===== src/rtl/toy_bus_core_slv_node.sv =====
// Core-to-bus slave node: registers LSU requests with source/target IDs,
// bounds outstanding transactions by credit and passes acks straight through.
module toy_bus_core_slv_node #(
    parameter int                       DATA_W       = 256,
    parameter logic [3:0]               SRC_ID       = 4'd1,
    parameter int                       NUM_REGION   = 2,
    parameter logic [NUM_REGION*32-1:0] REGION_BASE  = {32'hA000_0000, 32'h8000_0000},
    parameter logic [NUM_REGION*32-1:0] REGION_LIMIT = {32'hC000_0000, 32'hA000_0000},
    parameter logic [NUM_REGION*4-1:0]  REGION_TGT   = {4'd3, 4'd2},
    parameter logic [3:0]               DEFAULT_TGT  = 4'd4,
    parameter int                       MAX_OST      = 4
) (
    input  logic                  clk,
    input  logic                  rst,
    input  logic                  in0_req_vld,
    output logic                  in0_req_rdy,
    input  logic [31:0]           in0_req_addr,
    input  logic [DATA_W-1:0]     in0_req_data,
    input  logic [DATA_W/8-1:0]   in0_req_strb,
    input  logic                  in0_req_opcode,
    input  logic [31:0]           in0_req_sideband,
    output logic                  in0_ack_vld,
    input  logic                  in0_ack_rdy,
    output logic [DATA_W-1:0]     in0_ack_data,
    output logic [31:0]           in0_ack_sideband,
    output logic                  out0_req_vld,
    input  logic                  out0_req_rdy,
    output logic [31:0]           out0_req_addr,
    output logic [DATA_W/8-1:0]   out0_req_strb,
    output logic [DATA_W-1:0]     out0_req_data,
    output logic                  out0_req_opcode,
    output logic [3:0]            out0_req_src_id,
    output logic [3:0]            out0_req_tgt_id,
    output logic [31:0]           out0_req_sideband,
    input  logic                  out0_ack_vld,
    output logic                  out0_ack_rdy,
    input  logic [DATA_W-1:0]     out0_ack_data,
    input  logic [31:0]           out0_ack_sideband,
    input  logic [3:0]            out0_ack_tgt_id,
    output logic [3:0]            ost_cnt,
    output logic                  err_ack
);

    localparam logic [3:0] MAX_OST_C = 4'(MAX_OST);

    logic                r_vld;
    logic [31:0]         r_addr;
    logic [DATA_W-1:0]   r_data;
    logic [DATA_W/8-1:0] r_strb;
    logic                r_opcode;
    logic [3:0]          r_tgt;
    logic [31:0]         r_sideband;
    logic [3:0]          r_ost;
    logic                r_err;

    logic                w_in_fire;
    logic                w_out_fire;
    logic                w_ack_fire;
    logic [3:0]          w_tgt;

    assign in0_req_rdy = (!r_vld || out0_req_rdy) && (r_ost < MAX_OST_C);
    assign w_in_fire   = in0_req_vld && in0_req_rdy;
    assign w_out_fire  = r_vld && out0_req_rdy;
    assign w_ack_fire  = out0_ack_vld && in0_ack_rdy;

    // Scan from the top index down so the lowest matching region overrides.
    always_comb begin
        w_tgt = DEFAULT_TGT;
        for (int i = NUM_REGION - 1; i >= 0; i--) begin
            if ((in0_req_addr >= REGION_BASE[i*32 +: 32]) &&
                (in0_req_addr <  REGION_LIMIT[i*32 +: 32])) begin
                w_tgt = REGION_TGT[i*4 +: 4];
            end
        end
    end

    always_ff @(posedge clk) begin
        if (rst) begin
            r_vld      <= 1'b0;
            r_addr     <= '0;
            r_data     <= '0;
            r_strb     <= '0;
            r_opcode   <= 1'b0;
            r_tgt      <= '0;
            r_sideband <= '0;
        end else if (w_in_fire) begin
            r_vld      <= 1'b1;
            r_addr     <= in0_req_addr;
            r_data     <= in0_req_data;
            r_strb     <= in0_req_strb;
            r_opcode   <= in0_req_opcode;
            r_tgt      <= w_tgt;
            r_sideband <= in0_req_sideband;
        end else if (w_out_fire) begin
            r_vld      <= 1'b0;
        end
    end

    // An ack with nothing outstanding is an error and must not wrap the counter.
    always_ff @(posedge clk) begin
        if (rst) begin
            r_ost <= '0;
            r_err <= 1'b0;
        end else begin
            if (w_in_fire && !w_ack_fire) begin
                r_ost <= r_ost + 4'd1;
            end else if (!w_in_fire && w_ack_fire && (r_ost != 4'd0)) begin
                r_ost <= r_ost - 4'd1;
            end
            if (w_ack_fire && (((r_ost == 4'd0) && !w_in_fire) || (out0_ack_tgt_id != SRC_ID))) begin
                r_err <= 1'b1;
            end
        end
    end

    assign out0_req_vld      = r_vld;
    assign out0_req_addr     = r_addr;
    assign out0_req_data     = r_data;
    assign out0_req_strb     = r_strb;
    assign out0_req_opcode   = r_opcode;
    assign out0_req_tgt_id   = r_tgt;
    assign out0_req_sideband = r_sideband;
    assign out0_req_src_id   = SRC_ID;

    assign in0_ack_vld      = out0_ack_vld;
    assign in0_ack_data     = out0_ack_data;
    assign in0_ack_sideband = out0_ack_sideband;
    assign out0_ack_rdy     = in0_ack_rdy;

    assign ost_cnt = r_ost;
    assign err_ack = r_err;

endmodule


===== config.mk =====
export PLATFORM = asap7
export DESIGN_NAME = toy_bus_core_slv_node
export DESIGN_NICKNAME = d
export VERILOG_FILES = /design/src/rtl/toy_bus_core_slv_node.sv
export SDC_FILE = /design/constraint.sdc
export NUM_CORES = 1
export LEC_CHECK = 0
export BUFFER_PORTS_ARGS = -buffer_cell BUFx2_ASAP7_75t_R
export CELL_PAD_IN_SITES_DETAIL_PLACEMENT = 1
export CELL_PAD_IN_SITES_GLOBAL_PLACEMENT = 1
export CORE_AREA = 1 1 44.1 44.3
export CORNER = BC
export DETAILED_ROUTE_END_ITERATION = 8
export DIE_AREA = 0 0 45.1 45.3
export GPL_TIMING_DRIVEN = 0
export PLACE_DENSITY = 0.43
export SKIP_LAST_GASP = 1
export SLEW_MARGIN = 20
export SYNTH_ARGS = -nofsm -noshare
export SYNTH_HDL_FRONTEND = slang
export SYNTH_SLANG_ARGS = --single-unit

===== constraint.sdc =====
# times in ps, capacitances in fF
create_clock -name clk -period 300 [get_ports clk]
set_input_delay 30 -clock clk [delete_from_list [all_inputs] [get_ports clk]]
set_output_delay 30 -clock clk [all_outputs]
set_load 1 [all_outputs]

===== asap7_excerpts/config.mk =====
# From asap7/config.mk (excerpt)
# The design's config.mk overrides what is set with ?=.
export DONT_USE_CELLS          = *x1p*_ASAP7* *xp*_ASAP7*
export DONT_USE_CELLS          += SDF* ICG*
export IO_PLACER_H             ?= M4
export IO_PLACER_V             ?= M5
export MIN_ROUTING_LAYER       ?= M2
export MIN_CLK_ROUTING_LAYER   ?= M4
export MAX_ROUTING_LAYER       ?= M7

===== asap7_excerpts/tech.lef =====
# From asap7/lef/asap7_tech_1x_201209.lef (excerpt)
LAYER M1
  TYPE ROUTING ;
  DIRECTION VERTICAL ;
  PITCH 0.036 ;
  WIDTH 0.018 ;
END M1
LAYER M2
  TYPE ROUTING ;
  DIRECTION HORIZONTAL ;
  WIDTH 0.018 ;
  PITCH 0.045 0.036 ;
END M2
LAYER M3
  TYPE ROUTING ;
  DIRECTION VERTICAL ;
  PITCH 0.036 ;
  WIDTH 0.018 ;
END M3
LAYER M4
  TYPE ROUTING ;
  DIRECTION HORIZONTAL ;
  PITCH 0.048 ;
  WIDTH 0.024 ;
END M4
LAYER M5
  TYPE ROUTING ;
  DIRECTION VERTICAL ;
  PITCH 0.048 ;
  WIDTH 0.024 ;
END M5
LAYER M6
  TYPE ROUTING ;
  DIRECTION HORIZONTAL ;
  PITCH 0.064 ;
  WIDTH 0.032 ;
END M6
LAYER M7
  TYPE ROUTING ;
  DIRECTION VERTICAL ;
  PITCH 0.064 ;
  WIDTH 0.032 ;
  TYPE ROUTING ;
  DIRECTION VERTICAL ;
END M7
# From asap7/lef/asap7sc7p5t_28_R_1x_220121a.lef (excerpt)
SITE asap7sc7p5t
  CLASS CORE ;
  SIZE 0.054 BY 0.270 ;
END asap7sc7p5t

===== asap7_excerpts/setRC.tcl =====
# From asap7/setRC.tcl (excerpt)
# Resistance in kohm and capacitance in fF, per um of wire. Final timing uses extracted values instead.
set_layer_rc -layer M2 -resistance 4.62311E-02 -capacitance 1.84542E-01
set_layer_rc -layer M3 -resistance 3.63251E-02 -capacitance 1.53955E-01
set_layer_rc -layer M4 -resistance 2.03083E-02 -capacitance 1.89434E-01
set_layer_rc -layer M5 -resistance 1.93005E-02 -capacitance 1.71593E-01
set_layer_rc -layer M6 -resistance 1.18619E-02 -capacitance 1.76146E-01
set_layer_rc -layer M7 -resistance 1.25311E-02 -capacitance 1.47030E-01
set_wire_rc -signal -resistance 3.23151E-02 -capacitance 1.73323E-01
set_wire_rc -clock -resistance 5.13971E-02 -capacitance 1.44549E-01

===== asap7_excerpts/cells.lib =====
/* Excerpt of the cell library that the flow read, with its values unchanged. Cells: for some kinds
   of gate, the type with the most instances after synthesis of run 1. It also covers part of the
   worst setup path after layout of run 1. Delay tables are given for some arcs of that path, cut to
   the rows and columns near its slews and loads. Where several tables fit an arc's edges, the
   slowest sets its delay; tables that set no delay on this path are left out. All files have the
   units and conditions of the first. Other cells, attributes and tables are omitted. */
/* asap7/lib/NLDM/asap7sc7p5t_INVBUF_RVT_FF_nldm_220122.lib.gz */
library (asap7sc7p5t_INVBUF_RVT_FF_nldm_211120) {
  delay_model : table_lookup;
  capacitive_load_unit (1,ff);
  leakage_power_unit : "1pW";
  time_unit : "1ps";
  voltage_unit : "1V";
  nom_temperature : 0;
  nom_voltage : 0.77;
  operating_conditions (PVT_0P77V_0C) {
    process : 1;
    temperature : 0;
    voltage : 0.77;
  }
  lu_table_template (delay_template_7x7_x1) {
    variable_1 : input_net_transition;
    variable_2 : total_output_net_capacitance;
  }
  cell (BUFx2_ASAP7_75t_R) {
    area : 0.0729;
    leakage_power () {
      value : 86.9786;
    }
    pin (Y) {
      direction : output;
      function : "A";
      timing () {
        related_pin : "A";
        timing_sense : positive_unate;
        timing_type : combinational;
        cell_fall (delay_template_7x7_x1) {
          index_1 ("5, 10, 20, 40");
          index_2 ("1.44, 2.88");
          values ( \
            "13.3951, 15.6055", \
            "15.033, 17.2451", \
            "18.1586, 20.3794", \
            "22.9131, 25.2633" \
          );
        }
      }
    }
    pin (A) {
      direction : input;
      capacitance : 0.577042;
      rise_capacitance : 0.577042;
      fall_capacitance : 0.576706;
    }
  }
  cell (BUFx6f_ASAP7_75t_R) {
    area : 0.1458;
    pin (Y) {
      direction : output;
      function : "A";
      timing () {
        related_pin : "A";
        timing_sense : positive_unate;
        timing_type : combinational;
        cell_fall (delay_template_7x7_x1) {
          index_1 ("5, 10, 20, 40");
          index_2 ("5.76, 11.52, 23.04, 46.08");
          values ( \
            "13.293, 16.0337, 20.8956, 30.1405", \
            "14.9841, 17.745, 22.5971, 31.841", \
            "18.0847, 20.795, 25.6444, 34.9128", \
            "22.59, 25.426, 30.38, 39.6808" \
          );
        }
      }
    }
    pin (A) {
      direction : input;
      capacitance : 1.33316;
      rise_capacitance : 1.33316;
      fall_capacitance : 1.32962;
    }
  }
  cell (INVx1_ASAP7_75t_R) {
    area : 0.04374;
    leakage_power () {
      value : 32.6162;
    }
    pin (Y) {
      direction : output;
      function : "!A";
    }
    pin (A) {
      direction : input;
      capacitance : 0.683716;
      rise_capacitance : 0.683678;
      fall_capacitance : 0.683716;
    }
  }
}
/* asap7/lib/NLDM/asap7sc7p5t_OA_RVT_FF_nldm_211120.lib.gz */
library (asap7sc7p5t_OA_RVT_FF_nldm_211120) {
  lu_table_template (delay_template_7x7_x1) {
    variable_1 : input_net_transition;
    variable_2 : total_output_net_capacitance;
  }
  cell (OA211x2_ASAP7_75t_R) {
    area : 0.11664;
    pin (Y) {
      direction : output;
      function : "(A1 * B * C) + (A2 * B * C)";
      timing () {
        related_pin : "B";
        timing_sense : positive_unate;
        timing_type : combinational;
        when : "(A1 * A2 * C)";
        cell_fall (delay_template_7x7_x1) {
          index_1 ("10, 20, 40");
          index_2 ("1.44, 2.88");
          values ( \
            "27.1545, 30.0301", \
            "30.2822, 33.1619", \
            "37.2423, 40.0897" \
          );
        }
      }
    }
    pin (A1) {
      direction : input;
      capacitance : 0.541166;
      rise_capacitance : 0.536639;
      fall_capacitance : 0.541166;
    }
    pin (A2) {
      direction : input;
      capacitance : 0.570419;
      rise_capacitance : 0.570067;
      fall_capacitance : 0.570419;
    }
    pin (B) {
      direction : input;
      capacitance : 0.437017;
      rise_capacitance : 0.437017;
      fall_capacitance : 0.430291;
    }
    pin (C) {
      direction : input;
      capacitance : 0.447261;
      rise_capacitance : 0.447261;
      fall_capacitance : 0.439142;
    }
  }
}
/* asap7/lib/NLDM/asap7sc7p5t_SEQ_RVT_FF_nldm_220123.lib */
library (asap7sc7p5t_SEQ_RVT_FF_nldm_220123) {
  lu_table_template (delay_template_7x7) {
    variable_1 : input_net_transition;
    variable_2 : total_output_net_capacitance;
  }
  cell (DFFHQNx1_ASAP7_75t_R) {
    area : 0.2916;
    leakage_power () {
      value : 150.698;
    }
    pin (QN) {
      direction : output;
      function : "IQN";
      timing () {
        related_pin : "CLK";
        timing_sense : non_unate;
        timing_type : rising_edge;
        cell_fall (delay_template_7x7) {
          index_1 ("5, 10, 20, 40");
          index_2 ("1.44, 2.88, 5.76, 11.52");
          values ( \
            "35.789, 41.5655, 50.4255, 65.2031", \
            "37.3171, 43.095, 51.954, 66.7169", \
            "40.0331, 45.8049, 54.6668, 69.46", \
            "43.9543, 49.7248, 58.5865, 73.3693" \
          );
        }
      }
    }
    pin (CLK) {
      direction : input;
      capacitance : 0.52201;
      rise_capacitance : 0.517449;
      fall_capacitance : 0.52201;
    }
    pin (D) {
      direction : input;
      capacitance : 0.62135;
      rise_capacitance : 0.62135;
      fall_capacitance : 0.619256;
    }
    ff (IQN,IQNN) {
      clocked_on : "CLK";
      next_state : "!D";
    }
  }
}

# Word level (Yosys, flattened, before mapping)
# Cells that the tools add are included.
dict set report op_classes {
  mux 6
  n_lt_le_gt_ge 5
  n_addsub 2
  eq_ne 1
  n_reduce_logical 20
}
# op n
set ops {}
lappend ops {{>= comparator 32 bit, second input constant} 2}
lappend ops {{< comparator 32 bit, second input constant} 2}
lappend ops {{2-to-1 mux 4 bit} 3}
lappend ops {{logical AND 1 bit} 11}
lappend ops {{adder 4 x 1 -> 4 bit, second input constant} 1}
lappend ops {{zero test 4 bit} 1}
lappend ops {{< comparator 4 x 3 -> 1 bit, second input constant} 1}
lappend ops {{!= test 4 x 1 -> 1 bit, second input constant} 1}
lappend ops {{nonzero test 2 bit} 2}
lappend ops {{nonzero test 4 bit} 1}
lappend ops {{subtractor 4 x 1 -> 4 bit, second input constant} 1}
lappend ops {{zero test 1 bit} 3}
lappend ops {{2-to-1 mux 3 bit} 1}
lappend ops {{logical OR 1 bit} 2}
lappend ops {{2-to-1 mux 1 bit} 2}
dict set report totals {
  regBits 363
}

# Depth between registers and ports, before layout
# Gate-level depths: netlist of run 1.
dict set report depth {
  ltp_word 9
  mapped_depth 10
}

# Worst setup path before layout of run 1
# OpenSTA, ideal clock, no wires.
dict set report synth_path {
  path_type {reg-to-reg}
  start {register r_ost[2], in the netlist ost_cnt[2]}
  end {register r_ost[2], in the netlist ost_cnt[2]}
  setup_time_ps 14.6
  required_time_ps 285.4
  arrival_time_ps 209.9
  period_less_slack_ps 224.5
  n_path_buf 2
  slack_ps 75.5
  stages_incl_launch_ff 11
  cell_sequence {DFFHQNx1 -> OA211x2 -> BUFx6f -> AND3x1 -> BUFx3 -> INVx2 -> FAx1 -> INVx1 -> OR4x1 -> AO21x1 -> AOI21x1}
}
dict set report synth_between {
  elab_chain_cells 7
  elab_cells_between_ends 13
  cone_classes {2 x add/sub; 1 x order compare; 2 x mux; 8 x reduce/logical}
}
# item line
set synth_lines {}
lappend synth_lines {{start, declared} 53} ;# logic [3:0] r_ost;
lappend synth_lines {{start signal, assigned} 106} ;# r_ost <= r_ost + 4'd1;
lappend synth_lines {{start signal, assigned} 108} ;# r_ost <= r_ost - 4'd1;
lappend synth_lines {{< comparator 4 x 3 -> 1 bit} 61} ;# assign in0_req_rdy = (!r_vld || out0_req_rdy) && (r_ost < MAX_OST_C);
lappend synth_lines {{logical AND 1 bit} 61}
lappend synth_lines {{logical AND 1 bit} 62} ;# assign w_in_fire = in0_req_vld && in0_req_rdy;
lappend synth_lines {{zero test 1 bit} 107} ;# end else if (!w_in_fire && w_ack_fire && (r_ost != 4'd0)) begin
lappend synth_lines {{logical AND 1 bit (2 in a row)} 107}
lappend synth_lines {{nonzero test 2 bit (no source line)} --}
# Several ways; a longest one is shown, not always the timed one. The select of a mux whose other input is x is not followed.
# A chain may end at the register's enable or synchronous reset.

# Worst setup path in the final report of run 1
dict set report layout_path {
  start {register r_ost[2], in the netlist ost_cnt[2]}
  end {output port in0_req_rdy}
}
dict set report layout_between {
  elab_chain_cells 2
}
# item line
set layout_lines {}
lappend layout_lines {{< comparator 4 x 3 -> 1 bit} 61}
lappend layout_lines {{logical AND 1 bit} 61}
lappend layout_lines {{end, declared} 16} ;# output logic in0_req_rdy,
# Every way passes these cells.

# The excerpt's cells in the synthesized netlist of run 1
# cell n area_um2
set synth_cells_by_type {}
lappend synth_cells_by_type {BUFx2 376 27.410}
lappend synth_cells_by_type {INVx1 368 16.096}
lappend synth_cells_by_type {DFFHQNx1 362 105.559}
lappend synth_cells_by_type {OA211x2 356 41.524}
lappend synth_cells_by_type {BUFx6f 36 5.249}
lappend synth_cells_by_type {{other types (22)} 431 39.687}
lappend synth_cells_by_type {{all cells} 1929 235.525}

# Worst setup path after layout of run 1, arc by arc
# Loads are pin plus wire capacitance. Wire resistance can move a delay away from a plain table lookup.
dict set report layout_launch {
  path_type {reg-to-output}
  launch_clk_at_ps 68.5
}
# cell arc edge_in_out input_wire_delay_ps in_slew_ps fanout load_cap_fF cell_delay_ps t_out_ps
set layout_path_arcs {}
lappend layout_path_arcs {DFFHQNx1 {CLK to QN} {rise to fall} 0.0 13.2 6 4.99 50.3 118.7}
lappend layout_path_arcs {OA211x2 {B to Y} {fall to fall} 0.2 36.4 1 1.42 35.9 154.9}
lappend layout_path_arcs {BUFx6f {A to Y} {fall to fall} 0.1 11.0 8 16.68 18.7 173.6}
lappend layout_path_arcs {BUFx6f {A to Y} {fall to fall} 2.1 20.5 10 12.62 18.8 194.6}
lappend layout_path_arcs {BUFx6f {A to Y} {fall to fall} 5.1 22.4 10 9.76 18.6 218.2}
lappend layout_path_arcs {BUFx2 {A to Y} {fall to fall} 4.7 19.9 1 1.42 18.0 240.9}
dict set report layout_capture {
  arrival_time_ps 241.1
  required_time_ps 270.0
  slack_ps 28.9
}

==> qor.txt, run 1 <==
setup_tns - 0 ps
clock transition at the registers of the reported paths - 15 ps
Routed Antenna Nets - 0
sequential area share after synthesis - 0.4482
WL M2 - 4845 um
Async SR Flop Fraction - 0
num ports - 1309
port buffer count - 1013
status - complete, no violations
M3 wire length - 5290 um
#FFs+latches synth - 362
latest clock arrival within the worst-skew pair - 69 ps
Syn-to-layout area delta - 73.05%
worst path required time - 270 ps
die height - 45.30 um
FILL cells - 10030
Post-Route Skew - 7.086 ps
die area - 0.002043 mm^2
die width - 45.10 um
DRT Pass-1 Iters - 4
Root Buffer Master - BUFx16f
commonest non-fill, non-tap cells in the layout - 2408 x BUFx2, 368 x INVx1, 362 x DFFHQNx1, 358 x AO21x1, 356 x OA211x2
hold wc startpoint - in0_req_data[162]
Final GP Congestion - 0.5855
CTS Buf Count - 23
final period utilization - 0.9036
ys flop type - DFFHQNx1
Core Area - 0.001859 mm^2
row count - 160
remaining global-route overflow - 0
Longest Clk Path Bufs - 3
H-tree Lvls - 1
Hold Violations, Final - 0
post-DR wirelength/cell - 2.955 um
sequential cell area - 105.6 um^2
area occupied by multi-input gates - 75.82 um^2
HPWL Detailed - 10520 um
crit path from - ost_cnt[2]
leakage - 239.4 nW
routed via count - 26480
Worst Path Class, Setup - flip-flop to output port
final slew viol count - 0
Synth cell types - 27
pin count of the biggest net entering global routing - 22
residual DRC count - 0
initial core utilization - 0.1267
startpoint types - flip-flop
average cell area after synthesis - 0.1221 um^2
final instance area - 407.6 um^2
CTS hold repair buffers - 678
CP Max Fanout - 10
first-pass GRT wire length - 17340 um
most common cell after layout, fill and taps aside - BUFx2
vias in the first global route - 24800
Power Dens Cells - 17370 mW/mm^2
antenna cell count - 0
post-DR vias/cell - 6.017
RSZ-0062 raised after global routing - no
Placed Area - 321.2 um^2
Iter 0 DRT Violations - 322
Global Route Usage Sum - 0.07174
Setup crit end kind - output port
CTS tree - built
layout cell share with drive strength beyond 1 - 0.7213
worst hold slack - 5.913 ps
max-cap viol count - 0
drt total wl - 13000 um
yosys warns - 1
cells resized by post-CTS repair - 0
fin nets - 4639
fin crit period - 271.1 ps
CTS Sinks - 362
Peak VDD IR - 7.554 mV
Netlist Area Pre-Place - 235.5 um^2
cells after synthesis - 1929
worst hold path class - input pin to flip-flop
final setup vio count - 0
Max Fclk - 3689 MHz
Critical Path AT - 241 ps
setup bufs post-CTS - 0
wire length on M4 - 1828 um
worst slew pin tran - 60.66 ps
Slew Limit Headroom - 0.8104
r2r startpoint - ost_cnt[2]
-- critical path, cell delays in order (launching register included) --
cell and delay, ps:
DFFHQNx1 50, OA211x2 36, BUFx6f 19, BUFx6f 19, BUFx6f 19, BUFx2 18
-- synthesized netlist by cell type (3+ instances only) --
master      n  area, um^2
AO21x1    358       31.32
BUFx12f     3      0.7873
OAI21x1     3      0.3499
AND4x1      3      0.3062
BUFx8       3      0.5249
BUFx4f     24       2.799
AOI21x1     4      0.4666
OA211x2   356       41.52
OR3x1       3      0.2624
BUFx2     376       27.41
BUFx3      13       1.137
INVx1     368       16.10
DFFHQNx1  362       105.6
BUFx6f     36       5.249
-- worst paths after layout --
kind / end / slack, ps / cells after the start
worst max-delay path: in0_req_rdy / 29 / 5
worst min-delay path: out0_req_data[162] / 6 / 4
worst max register to register: ost_cnt[2] / 40 / 12
worst min register to register: err_ack / 46 / 2
-- cell type report --
cell class / count / area share
buffer: 455 / 0.09301
clock buffer: 33 / 0.02819
clock inverter: 5 / 0.001860
inverter: 369 / 0.03964
multi-input combinational: 741 / 0.1860
sequential: 362 / 0.2590
tap: 401 / 0.02869
tie: 5 / 0.0005366
timing repair buffer: 2030 / 0.3631
-- state kept, by name (all words and copies together) (netlist names) --
signal,flops
out0_req_data,256
out0_req_vld,1
out0_req_strb,32
err_ack,1
ost_cnt,4
out0_req_opcode,1
out0_req_addr,32
out0_req_sideband,32
out0_req_tgt_id,3
-- power by group --
part / switching [mW] / internal (mW)
Sequential: 0.0843 / 2.28
Clock: 0.755 / 1.16
Combinational: 1.20 / 1.60
Total: 2.04 / 5.04
-- kinds of logic after synthesis --
| kind of cell | share of synthesized area |
|---|---|
| AO/OA/AOI/OAI | 0.3149 |
| adder cells (fa/ha/maj) | 0.0008667 |
| buffers and inverters | 0.2295 |
| flip-flops | 0.4482 |
| other | 0.0003714 |
| AND/OR/NAND/NOR | 0.006129 |
-- metrics by stage --
stage / power [mW] / instances / utilization / worst slack [ps]
after floorplan: 3.966 / 1932 / - / 75.46
after global placement: 4.813 / 3346 / 0.1728 / 58.81
after detailed placement: 4.812 / 3346 / 0.1728 / 59.84
after CTS: 7.041 / 4062 / 0.2059 / 12.90
after global routing: 7.351 / 4401 / 0.2192 / 10.93
final: 7.081 / 4401 / 0.2192 / 28.91
-- routing by layer --
layer / vias up / global-route usage
M1: 10180 / -
M2: 13590 / 0.1448
M3: 1920 / 0.1236
M4: 791 / 0.05439
M5: 2 / 0.03505
M6: 0 / 0
M7: - / 0
(Power assumes the default switching activity.)
==> run 2, diff against run 1 <==
--- a/config.mk
+++ b/config.mk
@@ -8,12 +8,13 @@
 export BUFFER_PORTS_ARGS = -buffer_cell BUFx2_ASAP7_75t_R
 export CELL_PAD_IN_SITES_DETAIL_PLACEMENT = 1
 export CELL_PAD_IN_SITES_GLOBAL_PLACEMENT = 1
-export CORE_AREA = 1 1 44.1 44.3
+export CORE_AREA = 1 1 44 44.2
 export CORNER = BC
 export DETAILED_ROUTE_END_ITERATION = 8
-export DIE_AREA = 0 0 45.1 45.3
+export DIE_AREA = 0 0 45 45.2
 export GPL_TIMING_DRIVEN = 0
 export PLACE_DENSITY = 0.43
+export SKIP_CTS_REPAIR_TIMING = 1
 export SKIP_LAST_GASP = 1
 export SLEW_MARGIN = 20
 export SYNTH_ARGS = -nofsm -noshare
==> constraint.sdc (replaced) <==
# times in ps, capacitances in fF
create_clock -name clk -period 345 [get_ports clk]
set_input_delay 34.5 -clock clk [delete_from_list [all_inputs] [get_ports clk]]
set_output_delay 34.5 -clock clk [all_outputs]
set_load 1 [all_outputs]
==> qor.txt, run 2 (synthesis results as in run 1) <==
Post-Route Skew - 9.064 ps (was 7.086 ps)
vias in the first global route - 21300 (was 24800)
status - finished, violations left (was complete, no violations)
Iter 0 DRT Violations - 399 (was 322)
Hold Violations, Final - 85 (was 0)
total power - 6.046 mW (was 7.081 mW)
worst path required time - 311 ps (was 270 ps)
antenna cell count - 0 (unchanged)
failing checks - hold timing
Root Buffer Master - BUFx16f (unchanged)
Stages on worst setup path - 5 (unchanged)
max-cap viol count - 0 (unchanged)
WL M2 - 4522 um (was 4845 um)
max reg flops - 256 (unchanged)
leakage - 224.5 nW (was 239.4 nW)
residual DRC count - 0 (unchanged)
DRT Pass-1 Iters - 4 (unchanged)
routed via count - 24870 (was 26480)
M3 wire length - 4865 um (was 5290 um)
fin nets - 4301 (was 4639)
largest stage delay on the critical path - 52 ps (was 50 ps)
placed insts - 3343 (was 3346)
Global Route Usage Sum - 0.06847 (was 0.07174)
RSZ-0062 raised after global routing - no (unchanged)
pre-CTS setup slack - 107.2 ps (was 59.84 ps)
setup_tns - 0 ps (unchanged)
num ports - 1309 (unchanged)
initial core utilization - 0.1278 (was 0.1267)
post-DR vias/cell - 6.119 (was 6.017)
Syn-to-layout area delta - 62.77% (was 73.05%)
H-tree Lvls - 1 (unchanged)
final slew viol count - 0 (unchanged)
worst hold path cell count - 2 (was 4)
row count - 159 (was 160)
PnR worst setup slack - 71.20 ps (was 28.91 ps)
die width - 45 um (was 45.10 um)
Non-Filler Instances - 4064 (was 4401)
fin crit period - 273.8 ps
FILL cells - 9649 (was 10030)
critical path, cell by cell - OA211x2 -> BUFx6f -> BUFx6f -> BUFx6f -> BUFx2 (unchanged)
final setup vio count - 0 (unchanged)
Placed Area - 321.1 um^2 (was 321.2 um^2)
first-pass GRT wire length - 16170 um (was 17340 um)
port buffer count - 1013 (unchanged)
pin count of the biggest net entering global routing - 23 (was 22)
worst hold slack - -17.04 ps (was 5.913 ps)
worst slew pin tran - 52.27 ps (was 60.66 ps)
CTS Buf Count - 24 (was 23)
crit-path most repeated cell - BUFx6f (unchanged)
startpoint types - flip-flop (unchanged)
final period utilization - 0.7936
CP Max Fanout - 10 (unchanged)
layout cell share with drive strength beyond 1 - 0.6959 (was 0.7213)
wire length on M4 - 2032 um (was 1828 um)
HPWL Detailed - 10360 um (was 10520 um)
Power Dens Cells - 15770 mW/mm^2 (was 17370 mW/mm^2)
Peak VDD IR - 6.019 mV (was 7.554 mV)
post-DR wirelength/cell - 3.107 um (was 2.955 um)
slowest CP cell - DFFHQNx1 (unchanged)
Setup crit end kind - output port (unchanged)
Crit path buffers/inverters - 4 (unchanged)
Critical Path AT - 239 ps (was 241 ps)
Longest Clk Path Bufs - 3 (unchanged)
Routed Antenna Nets - 0 (unchanged)
final instance area - 383.4 um^2 (was 407.6 um^2)
die height - 45.20 um (was 45.30 um)
most common cell after layout, fill and taps aside - BUFx2 (unchanged)
sequential cell area - 105.6 um^2 (unchanged)
Slew Limit Headroom - 0.8367 (was 0.8104)
drt total wl - 12630 um (was 13000 um)
final core occ - 0.2080 (was 0.2192)
remaining global-route overflow - 0 (unchanged)
Final GP Congestion - 0.5671 (was 0.5855)
CTS Sinks - 362 (unchanged)
commonest non-fill, non-tap cells in the layout - 2069 x BUFx2, 368 x INVx1, 362 x DFFHQNx1, 358 x AO21x1, 356 x OA211x2 (was 2408 x BUFx2, 368 x INVx1, 362 x DFFHQNx1, 358 x AO21x1, 356 x OA211x2)
Core Area - 0.001843 mm^2 (was 0.001859 mm^2)
Max Fclk - 3652 MHz
area occupied by multi-input gates - 75.82 um^2 (unchanged)
worst hold path class - input pin to flip-flop (unchanged)
Worst Path Class, Setup - flip-flop to output port (unchanged)
length in cells of the worst reg-to-reg path - 10 (was 12)
CTS tree - built (unchanged)
die area - 0.002034 mm^2 (was 0.002043 mm^2)
Worst path top cell family by delay - buffers and inverters (unchanged)
clock transition at the registers of the reported paths - 17 ps (was 15 ps)
latest clock arrival within the worst-skew pair - 73 ps (was 69 ps)
-- run 2: cell count changes in the layout (fill, tap and decap cells not counted), sizes merged --
cell	previous run	this run
BUF	2518	2180
INV	373	378
CKINVDC	1	0
-- run 2: where the power goes --
| group | total (mW) | internal, mW | switching, mW | leakage [nW] |
|---|---|---|---|---|
| clock | 1.73 | 1.05 | 0.672 | 12.9 |
| sequential | 2.05 | 1.98 | 0.0733 | 58.2 |
| combinational | 2.27 | 1.28 | 0.989 | 153 |
-- run 2: final timing paths --
path	slack (ps)	endpoint	start
hold / removal	-17	out0_req_data[85]	in0_req_data[85]
setup / recovery	71	in0_req_rdy	ost_cnt[2]
setup reg to reg	109	ost_cnt[2]	ost_cnt[2]
hold reg to reg	46	err_ack	err_ack
-- run 2: layout make-up --
class,count,share of cell area
Clock buffer,34,0.03126
Sequential cell,362,0.2753
Timing Repair Buffer,1691,0.3216
Multi-Input combinational cell,741,0.1978
Tap cell,398,0.03027
Tie cell,5,0.0005705
Clock inverter,9,0.002206
Inverter,369,0.04214
Buffer,455,0.09888
-- run 2: layer usage --
metal,vias to the layer above,share of wire,global-route usage
M1,9506,-,-
M2,12710,0.36,0.1336
M3,1850,0.39,0.1064
M4,798,0.16,0.05937
M5,4,0.095,0.04671
M6,0,0,0
M7,-,0,0
-- run 2: worst register-to-register path, stage delays in order, from the launching register on --
cell and delay, ps:
DFFHQNx1 53, OA211x2 27, BUFx6f 19, AND3x1 21, BUFx3 19, INVx2 10
FAx1 19, INVx1 9, OR4x1 25, AO21x1 17, AOI21x1 9
==> run 3, diff against run 2 <==
--- a/config.mk
+++ b/config.mk
@@ -8,12 +8,12 @@
 export BUFFER_PORTS_ARGS = -buffer_cell BUFx2_ASAP7_75t_R
 export CELL_PAD_IN_SITES_DETAIL_PLACEMENT = 1
 export CELL_PAD_IN_SITES_GLOBAL_PLACEMENT = 1
-export CORE_AREA = 1 1 44 44.2
+export CORE_AREA = 1 1 43.7 43.9
 export CORNER = BC
 export DETAILED_ROUTE_END_ITERATION = 8
-export DIE_AREA = 0 0 45 45.2
+export DIE_AREA = 0 0 44.7 44.9
 export GPL_TIMING_DRIVEN = 0
-export PLACE_DENSITY = 0.43
+export PLACE_DENSITY = 0.45
 export SKIP_CTS_REPAIR_TIMING = 1
 export SKIP_LAST_GASP = 1
 export SLEW_MARGIN = 20
==> constraint.sdc (replaced) <==
# times in ps, capacitances in fF
create_clock -name clk -period 240 [get_ports clk]
set_input_delay 24 -clock clk [delete_from_list [all_inputs] [get_ports clk]]
set_output_delay 24 -clock clk [all_outputs]
set_load 1 [all_outputs]
==> qor.txt, run 3 (synthesis results as in run 1) <==
final instance area - 385.6 um^2 (was 383.4 um^2)
CTS tree - built (unchanged)
post-DR wirelength/cell - 3.138 um (was 3.107 um)
pin count of the biggest net entering global routing - 22 (was 23)
Global Route Usage Sum - 0.07016 (was 0.06847)
setup_tns - 0 ps (unchanged)
initial core utilization - 0.1294 (was 0.1278)
die area - 0.002007 mm^2 (was 0.002034 mm^2)
Power Dens Cells - 22980 mW/mm^2 (was 15770 mW/mm^2)
Slew Limit Headroom - 0.8188 (was 0.8367)
Longest Clk Path Bufs - 3 (unchanged)
Setup crit end kind - flip-flop (was output port)
Max Fclk - 4250 MHz
CTS Buf Count - 23 (was 24)
WL M2 - 4757 um (was 4522 um)
Placed Area - 321.1 um^2 (about the same)
Crit path buffers/inverters - 6 (was 4)
status - finished, violations left (unchanged)
clock transition at the registers of the reported paths - 19 ps (was 17 ps)
fin crit period - 235.3 ps
Routed Antenna Nets - 0 (unchanged)
largest stage delay on the critical path - 44 ps (was 52 ps)
final core occ - 0.2119 (was 0.2080)
worst hold path class - input pin to flip-flop (unchanged)
commonest non-fill, non-tap cells in the layout - 2070 x BUFx2, 368 x INVx1, 361 x DFFHQNx1, 358 x AO21x1, 356 x OA211x2 (was 2069 x BUFx2, 368 x INVx1, 362 x DFFHQNx1, 358 x AO21x1, 356 x OA211x2)
die width - 44.70 um (was 45 um)
Hold Violations, Final - 158 (was 85)
antenna cell count - 0 (unchanged)
total power - 8.861 mW (was 6.046 mW)
Syn-to-layout area delta - 63.71% (was 62.77%)
latest clock arrival within the worst-skew pair - 65 ps (was 73 ps)
most common cell after layout, fill and taps aside - BUFx2 (unchanged)
leakage - 227.4 nW (was 224.5 nW)
post-DR vias/cell - 6.145 (was 6.119)
wire length on M4 - 1861 um (was 2032 um)
die height - 44.90 um (was 45.20 um)
routed via count - 25040 (was 24870)
Core Area - 0.001820 mm^2 (was 0.001843 mm^2)
worst slew pin tran - 57.99 ps (was 52.27 ps)
Critical Path AT - 301 ps (was 239 ps)
vias in the first global route - 21390 (was 21300)
HPWL Detailed - 10520 um (was 10360 um)
Final GP Congestion - 0.5784 (was 0.5671)
Post-Route Skew - 5.521 ps (was 9.064 ps)
H-tree Lvls - 1 (unchanged)
FF-to-FF setup slack - 5 ps (was 109 ps)
final setup vio count - 0 (unchanged)
max reg flops - 256 (unchanged)
Worst Path Class, Setup - flip-flop to flip-flop (was flip-flop to output port)
first-pass GRT wire length - 16340 um (was 16170 um)
row count - 158 (was 159)
slowest CP cell - DFFHQNx2 (was DFFHQNx1)
final slew viol count - 0 (unchanged)
critical path, cell by cell - OA211x2 -> BUFx12f -> BUFx6f -> BUFx3 -> BUFx12f -> BUFx4f -> AO21x1 -> OA211x2 -> BUFx2 (was OA211x2 -> BUFx6f -> BUFx6f -> BUFx6f -> BUFx2)
fin nets - 4315 (was 4301)
worst hold slack - -24.48 ps (was -17.04 ps)
Peak VDD IR - 9.286 mV (was 6.019 mV)
drt total wl - 12790 um (was 12630 um)
worst path required time - 305 ps (was 311 ps)
num ports - 1309 (unchanged)
layout cell share with drive strength beyond 1 - 0.6972 (was 0.6959)
final period utilization - 0.9804
failing checks - hold timing (unchanged)
Root Buffer Master - BUFx16f (unchanged)
port buffer count - 1013 (unchanged)
CTS Sinks - 362 (unchanged)
r2r startpoint - ost_cnt[2] (unchanged)
residual DRC count - 0 (unchanged)
DRT Pass-1 Iters - 4 (unchanged)
max-cap viol count - 0 (unchanged)
crit path from - ost_cnt[2] (unchanged)
Iter 0 DRT Violations - 322 (was 399)
Worst path top cell family by delay - buffers and inverters (unchanged)
startpoint types - flip-flop (unchanged)
hold wc startpoint - in0_req_strb[20] (was in0_req_data[85])
M3 wire length - 4888 um (was 4865 um)
CP Max Fanout - 10 (unchanged)
remaining global-route overflow - 0 (unchanged)
[run 3: cell types whose count changed in the layout (fill, tap and decap cells not counted)]
cell	delta
DFFHQNx1	-1
BUFx3	+12
BUFx2	+1
INVx6	-1
INVx8	-1
DFFHQNx2	+1
INVx3	-4
BUFx12f	+2
INVx5	-1
BUFx6f	-1
BUFx12	+6
[run 3: area by class of cell]
cell class | count | area [um^2]
plain buffers | 454 | 38.00
fillers | 9555 | 1434
flip-flops and latches | 362 | 105.6
well taps | 396 | 11.55
clock buffers | 39 | 13.31
repair buffers | 1707 | 124.8
clock inverters | 2 | 0.1895
inverters | 369 | 16.15
tie cells | 5 | 0.2187
multi-input cells | 741 | 75.82
[run 3: worst paths after layout]
check,endpoint,cells past startpoint
hold reg to reg,err_ack,2
setup / recovery,out0_req_data[184],9
setup reg to reg,out0_req_data[184],9
hold / removal,out0_req_strb[20],2
[run 3: worst reg2reg max path, stage by stage (launching register included)]
cell,delay [ps]
DFFHQNx2,44
OA211x2,34
BUFx12f,15
BUFx6f,13
BUFx3,21
BUFx12f,19
BUFx4f,31
AO21x1,20
OA211x2,25
BUFx2,14
[run 3: metal layers]
layer / up-vias / track usage / share of wire
M7: - / 0 / 0
M6: 0 / 0 / 0
M5: 2 / 0.04567 / 0.10
M4: 795 / 0.05930 / 0.15
M3: 1899 / 0.1083 / 0.38
M2: 12810 / 0.1408 / 0.37
M1: 9533 / - / -
[run 3: per-stage QoR]
step                setup WS [ps]  cells
global route               -2.920   4075
finish                      4.700   4075
CTS                        -36.14   3382
floorplan                   15.46   1932
detailed placement          5.434   3341
global placement            4.919   3341
[run 3: where the power goes]
group,switching [mW],leakage (nW),total (mW),internal (mW)
sequential,0.103,58.3,2.95,2.85
combinational,1.44,155,3.32,1.88
clock,0.934,13.7,2.59,1.65
